`config.mk`:
```
export PLATFORM = asap7
export DESIGN_NAME = hw_accel_edge_stats_flat
export DESIGN_NICKNAME = d
export VERILOG_FILES = /design/src/rtl/hw_accel_edge_stats_if.sv /design/src/rtl/hw_accel_edge_stats.sv /design/src/flat_wrapper.sv
export SDC_FILE = /design/constraint.sdc
export NUM_CORES = 1
export LEC_CHECK = 0
export BUFFER_PORTS_ARGS = -buffer_cell BUFx4_ASAP7_75t_R
export CAP_MARGIN = 20
export CORE_ASPECT_RATIO = 0.75
export CORE_MARGIN = 0.5
export CORE_UTILIZATION = 50
export CORNER = TC
export CTS_CLUSTER_DIAMETER = 8
export CTS_CLUSTER_SIZE = 14
export DETAILED_ROUTE_END_ITERATION = 8
export GPL_TIMING_DRIVEN = 0
export PLACE_DENSITY = 0.84
export SETUP_SLACK_MARGIN = 50.0
export SLEW_MARGIN = 5
export SYNTH_ARGS = -nofsm -noshare
export SYNTH_HDL_FRONTEND = slang
export SYNTH_SLANG_ARGS = --single-unit
```
`constraint.sdc`:
```
# times in ps, capacitances in fF
create_clock -name clk -period 540 [get_ports clk]
set_clock_uncertainty 20 [all_clocks]
set_input_delay 27 -clock clk [delete_from_list [all_inputs] [get_ports clk]]
set_output_delay 27 -clock clk [all_outputs]
set_load 0.5 [all_outputs]
```
`src/rtl/hw_accel_edge_stats_if.sv`:
```
// rtl/hw_accel_edge_stats_if.sv - pixel stream and per-frame statistics bundle for hw_accel_edge_stats
interface hw_accel_edge_stats_if #(
  parameter int DATA_WIDTH = 8,
  parameter int IMG_WIDTH  = 10,
  parameter int IMG_HEIGHT = 4
);
  localparam int X_W   = $clog2(IMG_WIDTH);
  localparam int Y_W   = $clog2(IMG_HEIGHT);
  localparam int CNT_W = $clog2(IMG_WIDTH * IMG_HEIGHT + 1);

  logic [DATA_WIDTH-1:0] pixel_in;
  logic                  pixel_in_valid;
  logic                  stats_clear;
  logic [DATA_WIDTH-1:0] pixel_out;
  logic                  pixel_out_valid;
  logic [CNT_W-1:0]      edge_count;
  logic [X_W-1:0]        bbox_x_min;
  logic [X_W-1:0]        bbox_x_max;
  logic [Y_W-1:0]        bbox_y_min;
  logic [Y_W-1:0]        bbox_y_max;
  logic                  bbox_valid;
  logic                  frame_done;
  logic                  stats_ready;
  logic [15:0]           frame_count;

  modport master (
    output pixel_in, pixel_in_valid, stats_clear,
    input  pixel_out, pixel_out_valid, edge_count,
    input  bbox_x_min, bbox_x_max, bbox_y_min, bbox_y_max, bbox_valid,
    input  frame_done, stats_ready, frame_count
  );

  modport slave (
    input  pixel_in, pixel_in_valid, stats_clear,
    output pixel_out, pixel_out_valid, edge_count,
    output bbox_x_min, bbox_x_max, bbox_y_min, bbox_y_max, bbox_valid,
    output frame_done, stats_ready, frame_count
  );
endinterface

```
`src/rtl/hw_accel_edge_stats.sv`:
```
// rtl/hw_accel_edge_stats.sv - Sobel edge-stream pass-through with per-frame edge count, bounding box and frame counter
// Bounding box logic is built only when HW_ACCEL_EDGE_STATS_BBOX_EN is defined; otherwise bbox outputs read 0.
module hw_accel_edge_stats #(
  parameter int DATA_WIDTH = 8,
  parameter int IMG_WIDTH  = 10,
  parameter int IMG_HEIGHT = 4
) (
  input logic                  clk,
  input logic                  rstn,
  hw_accel_edge_stats_if.slave bus
);
  localparam int X_W   = $clog2(IMG_WIDTH);
  localparam int Y_W   = $clog2(IMG_HEIGHT);
  localparam int CNT_W = $clog2(IMG_WIDTH * IMG_HEIGHT + 1);
  localparam logic [X_W-1:0] X_LAST = X_W'(IMG_WIDTH - 1);
  localparam logic [Y_W-1:0] Y_LAST = Y_W'(IMG_HEIGHT - 1);

  logic [X_W-1:0]   x_cnt;
  logic [Y_W-1:0]   y_cnt;
  logic [CNT_W-1:0] acc_cnt;
  logic [CNT_W-1:0] acc_cnt_nxt;
  logic             is_edge;
  logic             is_last;

  always_comb begin
    is_edge     = bus.pixel_in_valid && (bus.pixel_in != '0);
    is_last     = bus.pixel_in_valid && (x_cnt == X_LAST) && (y_cnt == Y_LAST);
    acc_cnt_nxt = acc_cnt + CNT_W'(is_edge);
  end

  always_ff @(posedge clk) begin
    if (!rstn) begin
      x_cnt               <= '0;
      y_cnt               <= '0;
      acc_cnt             <= '0;
      bus.pixel_out       <= '0;
      bus.pixel_out_valid <= 1'b0;
      bus.edge_count      <= '0;
      bus.frame_done      <= 1'b0;
      bus.stats_ready     <= 1'b0;
      bus.frame_count     <= '0;
    end else begin
      bus.pixel_out       <= bus.pixel_in;
      bus.pixel_out_valid <= bus.pixel_in_valid;
      bus.frame_done      <= is_last;

      // Setting covers both the load edge and the pulse cycle, so a clear
      // arriving while frame_done is high cannot drop the fresh result.
      if (is_last || bus.frame_done)
        bus.stats_ready <= 1'b1;
      else if (bus.stats_clear)
        bus.stats_ready <= 1'b0;

      if (bus.pixel_in_valid) begin
        if (x_cnt == X_LAST) begin
          x_cnt <= '0;
          y_cnt <= (y_cnt == Y_LAST) ? '0 : y_cnt + 1'b1;
        end else begin
          x_cnt <= x_cnt + 1'b1;
        end
      end

      if (is_last) begin
        acc_cnt         <= '0;
        bus.edge_count  <= acc_cnt_nxt;
        bus.frame_count <= bus.frame_count + 16'd1;
      end else begin
        acc_cnt <= acc_cnt_nxt;
      end
    end
  end

`ifdef HW_ACCEL_EDGE_STATS_BBOX_EN
  logic [X_W-1:0] acc_xmin, acc_xmax, xmin_nxt, xmax_nxt;
  logic [Y_W-1:0] acc_ymin, acc_ymax, ymin_nxt, ymax_nxt;
  logic           acc_any, any_nxt;

  always_comb begin
    xmin_nxt = acc_xmin;
    xmax_nxt = acc_xmax;
    ymin_nxt = acc_ymin;
    ymax_nxt = acc_ymax;
    any_nxt  = acc_any;
    if (is_edge) begin
      if (x_cnt < acc_xmin) xmin_nxt = x_cnt;
      if (x_cnt > acc_xmax) xmax_nxt = x_cnt;
      if (y_cnt < acc_ymin) ymin_nxt = y_cnt;
      if (y_cnt > acc_ymax) ymax_nxt = y_cnt;
      any_nxt = 1'b1;
    end
  end

  always_ff @(posedge clk) begin
    if (!rstn) begin
      acc_xmin       <= X_LAST;
      acc_xmax       <= '0;
      acc_ymin       <= Y_LAST;
      acc_ymax       <= '0;
      acc_any        <= 1'b0;
      bus.bbox_x_min <= '0;
      bus.bbox_x_max <= '0;
      bus.bbox_y_min <= '0;
      bus.bbox_y_max <= '0;
      bus.bbox_valid <= 1'b0;
    end else if (is_last) begin
      acc_xmin       <= X_LAST;
      acc_xmax       <= '0;
      acc_ymin       <= Y_LAST;
      acc_ymax       <= '0;
      acc_any        <= 1'b0;
      // An edge-free frame reports an all-zero box rather than the init sentinels.
      bus.bbox_x_min <= any_nxt ? xmin_nxt : '0;
      bus.bbox_x_max <= any_nxt ? xmax_nxt : '0;
      bus.bbox_y_min <= any_nxt ? ymin_nxt : '0;
      bus.bbox_y_max <= any_nxt ? ymax_nxt : '0;
      bus.bbox_valid <= any_nxt;
    end else begin
      acc_xmin <= xmin_nxt;
      acc_xmax <= xmax_nxt;
      acc_ymin <= ymin_nxt;
      acc_ymax <= ymax_nxt;
      acc_any  <= any_nxt;
    end
  end
`else
  assign bus.bbox_x_min = '0;
  assign bus.bbox_x_max = '0;
  assign bus.bbox_y_min = '0;
  assign bus.bbox_y_max = '0;
  assign bus.bbox_valid = 1'b0;
`endif

endmodule
```
`src/flat_wrapper.sv`:
```
// flat-port wrapper written by rule: the top's interface ports become plain ports
module hw_accel_edge_stats_flat 
#(
  parameter int DATA_WIDTH = 8,
  parameter int IMG_WIDTH  = 10,
  parameter int IMG_HEIGHT = 4
)
  (clk, rstn, bus_pixel_in, bus_pixel_in_valid, bus_stats_clear, bus_pixel_out, bus_pixel_out_valid, bus_edge_count, bus_bbox_x_min, bus_bbox_x_max, bus_bbox_y_min, bus_bbox_y_max, bus_bbox_valid, bus_frame_done, bus_stats_ready, bus_frame_count);
  hw_accel_edge_stats_if #(.DATA_WIDTH(DATA_WIDTH), .IMG_WIDTH(IMG_WIDTH), .IMG_HEIGHT(IMG_HEIGHT)) bus_i ();
  input logic clk;
  input logic rstn;
  input wire logic [$bits(bus_i.pixel_in)-1:0] bus_pixel_in;
  input wire logic [$bits(bus_i.pixel_in_valid)-1:0] bus_pixel_in_valid;
  input wire logic [$bits(bus_i.stats_clear)-1:0] bus_stats_clear;
  output wire logic [$bits(bus_i.pixel_out)-1:0] bus_pixel_out;
  output wire logic [$bits(bus_i.pixel_out_valid)-1:0] bus_pixel_out_valid;
  output wire logic [$bits(bus_i.edge_count)-1:0] bus_edge_count;
  output wire logic [$bits(bus_i.bbox_x_min)-1:0] bus_bbox_x_min;
  output wire logic [$bits(bus_i.bbox_x_max)-1:0] bus_bbox_x_max;
  output wire logic [$bits(bus_i.bbox_y_min)-1:0] bus_bbox_y_min;
  output wire logic [$bits(bus_i.bbox_y_max)-1:0] bus_bbox_y_max;
  output wire logic [$bits(bus_i.bbox_valid)-1:0] bus_bbox_valid;
  output wire logic [$bits(bus_i.frame_done)-1:0] bus_frame_done;
  output wire logic [$bits(bus_i.stats_ready)-1:0] bus_stats_ready;
  output wire logic [$bits(bus_i.frame_count)-1:0] bus_frame_count;
  assign bus_i.pixel_in = bus_pixel_in;
  assign bus_i.pixel_in_valid = bus_pixel_in_valid;
  assign bus_i.stats_clear = bus_stats_clear;
  assign bus_pixel_out = bus_i.pixel_out;
  assign bus_pixel_out_valid = bus_i.pixel_out_valid;
  assign bus_edge_count = bus_i.edge_count;
  assign bus_bbox_x_min = bus_i.bbox_x_min;
  assign bus_bbox_x_max = bus_i.bbox_x_max;
  assign bus_bbox_y_min = bus_i.bbox_y_min;
  assign bus_bbox_y_max = bus_i.bbox_y_max;
  assign bus_bbox_valid = bus_i.bbox_valid;
  assign bus_frame_done = bus_i.frame_done;
  assign bus_stats_ready = bus_i.stats_ready;
  assign bus_frame_count = bus_i.frame_count;
  hw_accel_edge_stats #(.DATA_WIDTH(DATA_WIDTH), .IMG_WIDTH(IMG_WIDTH), .IMG_HEIGHT(IMG_HEIGHT)) u_core (.clk(clk), .rstn(rstn), .bus(bus_i));
endmodule
```
==> results.toml, run 1 <==
[route]
drc = 0
drt_iter0_markers = 21
wl_m3_um = 219
wl_m4_um = 40
wl_per_cell_um = 1.33
drt_wl_total_um = 484
drt-m2-wl_um = 205
antenna_left = 0
first_pass_iters = 3
viasPerCell = 5.73
dr_total_vias = 2093

[timing]
tightest_slew_ps = 50.2
hold_viol = 0
holdWs_ps = 6.21
slew_headroom = 0.843
max_clock_freq_mhz = 3370
finalSetupViolations = 0
drv_slew = 0
min_period_ps = 297
rsz0062_at_grt = "false"
fin_ws_ps = 243
tns_ps = 0
timing.final.crit_share = 0.549

[synth]
yosys_warnings = 1
netlist_area_um2 = 29.4
yosysTopAreaCell = "DFFHQNx1"
synth.avg_cell_area_um2 = 0.127
ys_ff_latch = 45
synth_top_area_share = 0.446
synth-async-reset-ratio = 0
synthTopCellsByCount = "DFFHQNx1 (45), INVx1 (36), AND2x2 (21), AND3x1 (18), BUFx2 (17)"
ys_types = 29
ys_seq_area_frac = 0.446
synth_area_leaders = "DFFHQNx1 (45%), AND2x2 (6.2%), AND3x1 (5.4%)"
netlist_instances = 232
synthFlopType = "DFFHQNx1"
synth_most_common_cell = "DFFHQNx1"

[placed_design]
port_buffers = 44
dp_cells = 336
gp_congestion = 0.499
dp_hpwl_um = 358
postPlaceCellArea_um2 = 35.8
pre_cts_ws_ps = 245

[worst_setup_path]
cp.arrival_ps = 322
startpoint_type = "flip-flop"
end_kind = "flip-flop"
crit_required_ps = 565
worstPathMaxFanout = 7
crit_type = "flip-flop to flip-flop"

[clock_tree]
cts_tree = "done"
clkSinkCount = 45
path_clk_slew_ps = 37
cts_resized = 0
root_buffer = "BUFx2"
cts_buffers = 5
ctsLongestPathBuffers = 2
htreeDepth = 2
clk_latency_ps = 56

[grt]
grt_max_degree = 14
grt_util_m3 = 0.153
use_m4 = 0.0343
grt_pass1_vias = 2076
grt.busiest_layer = "M2"
grt_overflow = 0
grt_use_m2 = 0.199
grt_pass1_wl_um = 832
grtUsageTotal = 0.0855

[die]
coreArea_um2 = 57.0
fp.dieArea_um2 = 75.3
die_h_um = 7.64
ios = 58
row_count = 24
initial_utilization = 0.516
die_x_um = 9.86

[final_layout]
nNetsFinal = 329
antennaDiodeCount = 0
drive_gt1_frac = 0.451
fillers = 309
stdcell_count = 365
syn2layout_area_growth_pct = 29.4
postLayoutCellArea_um2 = 38.1

[run_status]
status = "finished clean"

[flow_run]
drv_cap = 0

[power_and_ir_drop]
p_leak_uw = 0.0394
peakVddDrop_uv = 1570
p_per_area_nw_per_um2 = 4340

[hold_path]
worstHoldPathType = "primary input to flip-flop"
-- what timing repair did --
action	CTS	global route
setup buffers	0	0
endpoints found under the setup margin	0	0
hold buffers	22	0
hold endpoints to repair	17	0
-- power breakdown --
group	internal (uW)	total, uW	switching (uW)
Sequential	99.2	100	1.25
Clock	18.0	48.6	30.6
Combinational	9.66	16.0	6.34
-- layer usage --
metal | vias to the layer above | share of wire
M7 | - | 0
M6 | 0 | 0
M5 | 0 | 0.039
M4 | 33 | 0.083
M3 | 101 | 0.45
M2 | 1071 | 0.42
M1 | 888 | -
-- worst paths after layout --
kind / to / cells after the start / slack, ps / start
worst min register to register: u_core.bus.edge_count[3]$_SDFFE_PN0P_ / 2 / 43 / u_core.bus.edge_count[3]$_SDFFE_PN0P_
worst min-delay path: u_core.x_cnt[0]$_SDFFE_PN0P_ / 4 / 6 / bus_pixel_in_valid
worst max register to register: u_core.bus.frame_count[11]$_SDFFE_PN0P_ / 6 / 243 / u_core.bus.frame_count[4]$_SDFFE_PN0P_
worst max-delay path: u_core.bus.frame_count[11]$_SDFFE_PN0P_ / 6 / 243 / u_core.bus.frame_count[4]$_SDFFE_PN0P_
-- cell families after synthesis --
family                 count (synthesis)  share of synthesized area
AO/OA/AOI/OAI                         25                     0.0942
XOR/XNOR                               7                     0.0397
buffers and inverters                 60                      0.120
flip-flops                            45                      0.446
other                                  1                    0.00149
AND/OR/NAND/NOR                       94                      0.298
-- cell type report --
type	count	area, um2	area share
buffer	21	1.76	0.0463
multi-input combinational	126	12.7	0.334
tie	13	0.569	0.0149
tap	48	1.40	0.0368
clock buffer	6	0.569	0.0149
clock inverter	1	0.0729	0.00191
timing repair buffer	66	6.09	0.160
sequential	45	13.1	0.345
inverter	39	1.76	0.0463
-- sequential cells by signal (all words and copies together) (netlist names) --
name / count
u_core.x_cnt: 4
u_core.bus.stats_ready: 1
u_core.bus.frame_count: 16
u_core.y_cnt: 2
u_core.bus.pixel_out_valid: 1
u_core.acc_cnt: 6
u_core.bus.pixel_out: 8
u_core.bus.frame_done: 1
u_core.bus.edge_count: 6
-- worst max-delay path: stages, from the launching register on --
cell	delay, ps
DFFHQNx1	70
OR4x1	46
OR4x1	43
OR4x1	42
BUFx6f	23
OAI21x1	12
AND3x2	29
-- stage by stage --
stage / power [uW] / util
6_report: 165 / 0.667
4_1_cts: 165 / 0.667
3_3_place_gp: 118 / 0.628
3_5_place_dp: 118 / 0.628
2_1_floorplan: 113 / -
5_1_grt: 170 / 0.667
-- cells in the final DEF (no fill, tap or decap), types with 3 or more instances in the layout --
cell type	count
OA211x2	3
OR3x1	11
NAND2x1	12
BUFx4	44
BUFx6f	3
INVx1	36
TIELOx1	13
XNOR2x1	3
AND2x2	21
DFFHQNx1	45
OAI21x1	9
AND3x1	18
BUFx2	44
OR4x1	12
OA21x2	6
AO32x1	4
OR2x2	8
XNOR2x2	4
No activity file was read; power rests on OpenSTA's default activity.
==> inputs of run 2 (changes only) <==
Settings changed: CORE_UTILIZATION 50 to 48, PLACE_DENSITY 0.84 to 0.85.
Clock period 540 ps to 250 ps, I/O delays scaled along.
==> results.toml, run 2 (same netlist as run 1, synthesis figures left out) <==
[run_status]
status = "complete, but fails checks"
violations = "setup timing"

[hold_path]
worstHoldStart = "bus_pixel_in_valid"
worstHoldPathType = "primary input to flip-flop"
holdPathEnd = "u_core.x_cnt[0]$_SDFFE_PN0P_"
holdPathStages = 5

[grt]
grt_max_degree = 16
grt_pass1_vias = 2285
grt_pass1_wl_um = 935
grt_overflow = 0
grtUsageTotal = 0.0940

[worst_setup_path]
cp.arrival_ps = 317
reg2reg_depth = 6
cp_num_buf_inv = 1
crit_type = "flip-flop to flip-flop"
crit_path_max_incr_delay_ps = 65
end_kind = "flip-flop"
ff2ff_setup_slack_ps = -39
r2r_start = "u_core.bus.frame_count[1]$_SDFFE_PN0P_"
rr_endpoint = "u_core.bus.frame_count[12]$_SDFFE_PN0P_"
crit_required_ps = 278
startpoint_type = "flip-flop"
cp_top_family = "simple AND/OR/NAND/NOR gates"
cpMostUsedCell = "OR4x1"
crit_chain = "OR4x1 -> OR4x1 -> OR4x1 -> BUFx6f -> OAI21x1 -> AND3x2"
worstPathMaxFanout = 7
slowest_stage = "DFFHQNx1"

[timing]
min_period_ps = 289
holdWs_ps = 4.64
max_clock_freq_mhz = 3460
slew_headroom = 0.854
timing.final.crit_share = 1.16
finalSetupViolations = 28
hold_viol = 0
tns_ps = -525
drv_slew = 0
rsz0062_at_grt = "true"
fin_ws_ps = -39.1
tightest_slew_ps = 46.8

[route]
viasPerCell = 5.71
first_pass_iters = 4
drt_wl_total_um = 568
drc = 0
dr_total_vias = 2371
wl_per_cell_um = 1.37
antenna_left = 0
drt_iter0_markers = 31

[final_layout]
final_common_cell = "BUFx2"
final_cell_mix = "BUFx2 (56), DFFHQNx1 (45), BUFx3 (38)"
syn2layout_area_growth_pct = 48.8
reg_top3 = "u_core.bus.frame_count x16, u_core.bus.pixel_out x8"
multi_input_area_um2 = 13.1
nNetsFinal = 378
antennaDiodeCount = 0
largest_reg_flops = 16
final_util = 0.754
seq_area_um2 = 13.1
fillers = 299
drive_gt1_frac = 0.564
regMostFlops = "u_core.bus.frame_count"

[clock_tree]
root_buffer = "BUFx2"
clkSinkCount = 45
htreeDepth = 2
ctsLongestPathBuffers = 2
path_clk_slew_ps = 42
clk_latency_ps = 58
cts_tree = "done"
cts_buffers = 5

[die]
coreArea_um2 = 58.1
initial_utilization = 0.506
row_count = 24
ios = 58
fp.dieArea_um2 = 78.1
die_h_um = 7.78
die_x_um = 10.0

[flow_run]
drv_cap = 0

[placed_design]
pre_cts_ws_ps = -44.5
port_buffers = 44
gp_congestion = 0.513
dp_hpwl_um = 367

[power_and_ir_drop]
p_per_area_nw_per_um2 = 9450
p_leak_uw = 0.0518
peakVddDrop_uv = 3660
## run 2: cell types whose count changed in the layout (fill, tap and decap cells not counted), sizes merged
cell,delta
BUF,+50
## run 2: metrics by stage
stage | area, um2 | instances | total power [uW]
2_1_floorplan | 30.2 | 244 | 244
3_3_place_gp | 36.1 | 336 | 255
3_5_place_dp | 36.1 | 336 | 255
4_1_cts | 43.1 | 410 | 413
5_1_grt | 43.8 | 415 | 421
6_report | 43.8 | 415 | 414
## run 2: repair_timing
action / CTS / global route
pin swaps: 6 / 11
endpoints found under the setup margin: 46 / 50
hold buffers: 33 / 1
resized for setup: 31 / 11
setup buffers: 33 / 4
hold endpoints to repair: 26 / 1
## run 2: worst max path at each step
stage	depth (start not counted)	slack [ps]	endpoint	start
2_1_floorplan	6	-36	u_core.bus.frame_count[11]$_SDFFE_PN0P_	u_core.bus.frame_count[4]$_SDFFE_PN0P_
3_3_place_gp	6	-43	u_core.bus.frame_count[11]$_SDFFE_PN0P_	u_core.bus.frame_count[4]$_SDFFE_PN0P_
3_5_place_dp	6	-44	u_core.bus.frame_count[11]$_SDFFE_PN0P_	u_core.bus.frame_count[4]$_SDFFE_PN0P_
4_1_cts	6	-42	u_core.bus.frame_count[12]$_SDFFE_PN0P_	u_core.bus.frame_count[5]$_SDFFE_PN0P_
5_1_grt	6	-44	u_core.bus.frame_count[12]$_SDFFE_PN0P_	u_core.bus.frame_count[5]$_SDFFE_PN0P_
6_report	6	-39	u_core.bus.frame_count[12]$_SDFFE_PN0P_	u_core.bus.frame_count[1]$_SDFFE_PN0P_
## run 2: report_power, final
part           internal [uW]  switching, uW
Clock                   79.6           74.7
Combinational           26.3           17.2
Sequential               214           1.60
## run 2: cell type report
cell class / count / area share
inverter: 39 / 0.0453
buffer: 21 / 0.0403
tap: 48 / 0.0320
multi-input combinational: 126 / 0.299
tie: 13 / 0.0130
sequential: 45 / 0.300
clock inverter: 1 / 0.00266
clock buffer: 7 / 0.0230
timing repair buffer: 115 / 0.245
## run 2: layer usage
layer | wire, um | global-route usage
M2 | 227 | 0.217
M3 | 260 | 0.176
M4 | 56 | 0.0327
M5 | 22 | 0.0334
M6 | 0 | 0
M7 | 0 | 0
## run 2: worst min-delay path: stages
cell and delay (ps):
BUFx4 23, BUFx2 25, INVx3 14, NAND2x1 10
AND3x1 16
==> inputs of run 3 (changes only) <==
Settings changed: CORE_ASPECT_RATIO 0.75 to 1.25, CTS_CLUSTER_SIZE 14 to 10.
==> results.toml, run 3 (same netlist as run 1, synthesis figures left out) <==
[clock_tree]
cts_tree = "done"
htreeDepth = 2
root_buffer = "BUFx2"
path_clk_slew_ps = 49
cts_buffers = 5
clk_latency_ps = 59
clkSinkCount = 45
ctsLongestPathBuffers = 2

[worst_setup_path]
crit_type = "flip-flop to flip-flop"
cp.arrival_ps = 318
startpoint_type = "flip-flop"
end_kind = "flip-flop"
worstPathMaxFanout = 8
crit_required_ps = 278

[route]
viasPerCell = 5.55
wl_per_cell_um = 1.31
drt_wl_total_um = 565
dr_total_vias = 2386
drc = 0
first_pass_iters = 2
antenna_left = 0
drt_iter0_markers = 29

[final_layout]
final_common_cell = "BUFx2"
regMostFlops = "u_core.bus.frame_count"
final_cell_mix = "BUFx2 (56), DFFHQNx1 (45), BUFx3 (34)"
largest_reg_flops = 16
reg_top3 = "u_core.bus.frame_count x16, u_core.bus.pixel_out x8"
postLayoutCellArea_um2 = 44.6
antennaDiodeCount = 0
nNetsFinal = 377
drive_gt1_frac = 0.568
syn2layout_area_growth_pct = 51.6
fillers = 278

[die]
initial_utilization = 0.492
ios = 58
fp.dieArea_um2 = 78.0
die_x_um = 8
row_count = 32
coreArea_um2 = 59.7
die_h_um = 9.75

[power_and_ir_drop]
seqPwrFrac = 0.537
total_power_uw = 403
peakVddDrop_uv = 4720
pwr-share-comb = 0.102
p_per_area_nw_per_um2 = 9050
power_switching_uw = 98.1
sw_frac_of_total = 0.243
clockPowerShare = 0.361
p_leak_uw = 0.0528
p_int_uw = 305

[timing]
tns_ps = -791
timing.final.crit_share = 1.16
tightest_slew_ps = 52.6
fin_ws_ps = -40.1
min_period_ps = 290
slew_headroom = 0.836
drv_slew = 0
rsz0062_at_grt = "true"
max_clock_freq_mhz = 3450
hold_viol = 0
finalSetupViolations = 28

[placed_design]
port_buffers = 44
gp_congestion = 0.481
dp_hpwl_um = 345
postPlaceCellArea_um2 = 36.6

[flow_run]
drv_cap = 0

[grt]
grt_overflow = 0
grt_pass1_wl_um = 966
grtUsageTotal = 0.0931
grt_max_degree = 17
grt_pass1_vias = 2342

[hold_path]
worstHoldPathType = "primary input to flip-flop"

[run_status]
violations = "setup timing"
status = "complete, but fails checks"
-- run 3: cell types whose count changed in the layout (fill, tap and decap cells not counted) --
cell,before,now
INVx5,0,1
BUFx10,1,0
BUFx3,38,34
INVx1,24,22
INVx4,0,1
BUFx6f,13,18
CKINVDCx5p33,0,1
INVx3,4,6
BUFx4f,5,3
INVx2,11,10
INVx6,1,0
-- run 3: area by class of cell --
type	count	area [um2]	area share
Sequential cell	45	13.1	0.294
Multi-Input combinational cell	126	13.1	0.294
Timing Repair Buffer	114	10.9	0.244
Inverter	39	2.07	0.0465
Tap cell	64	1.87	0.0419
Buffer	21	1.76	0.0396
Clock buffer	6	0.802	0.0180
Tie cell	13	0.569	0.0128
Clock inverter	2	0.423	0.00949
-- run 3: worst paths after layout --
check                                              from                                       to  slack [ps]  depth (start not counted)
setup reg to reg           u_core.x_cnt[2]$_SDFFE_PN0P_  u_core.bus.frame_count[14]$_SDFFE_PN0P_         -40                          7
hold reg to reg   u_core.bus.edge_count[4]$_SDFFE_PN0P_    u_core.bus.edge_count[4]$_SDFFE_PN0P_          42                          2
setup / recovery           u_core.x_cnt[2]$_SDFFE_PN0P_  u_core.bus.frame_count[14]$_SDFFE_PN0P_         -40                          7
hold / removal                          bus_pixel_in[4]       u_core.bus.pixel_out[4]$_SDFF_PN0_           4                          5
-- run 3: metrics by stage --
stage | utilization | std cells | hold WS (ps) | setup slack (ps)
after floorplan | - | 244 | -1.71 | -36.3
after global placement | 0.612 | 352 | 25.0 | -44.4
after detailed placement | 0.612 | 352 | 25.2 | -44.6
after CTS | 0.733 | 425 | 2.74 | -34.9
after global routing | 0.746 | 430 | 3.17 | -45.6
final | 0.746 | 430 | 4.14 | -40.1
-- run 3: critical path, stage by stage (launching register included) --
cell and delay, ps:
DFFHQNx1 69, INVx2 11, OR5x1 59, BUFx6f 28, OR3x1 30, BUFx6f 23, OAI21x1 12, OA211x2 27
-- run 3: power by group through the flow --
stage / combinational (uW) / clock [uW] / sequential [uW]
final: 41.2 / 146 / 217
after global routing: 43.1 / 151 / 217
after CTS: 40.1 / 146 / 217
after detailed placement: 28.6 / 0 / 227
after global placement: 28.3 / 0 / 227
after floorplan: 17.2 / 0 / 226
-- run 3: metal layers --
metal / routed length [um] / GRT usage / vias to the layer above
M1: - / - / 987
M2: 203 / 0.183 / 1229
M3: 301 / 0.206 / 132
M4: 39 / 0.0261 / 38
M5: 20 / 0.0339 / 0
M6: 0 / 0 / 0
M7: 0 / 0 / -
-- run 3: repair_timing --
action | 4_1_cts | 5_1_grt
gates resized for setup | 38 | 17
hold buffers | 33 | 0
pin swaps | 13 | 8
endpoints found under the setup margin | 45 | 52
cloned | 1 | 0
hold endpoints to repair | 26 | 0
setup buffers | 31 | 5
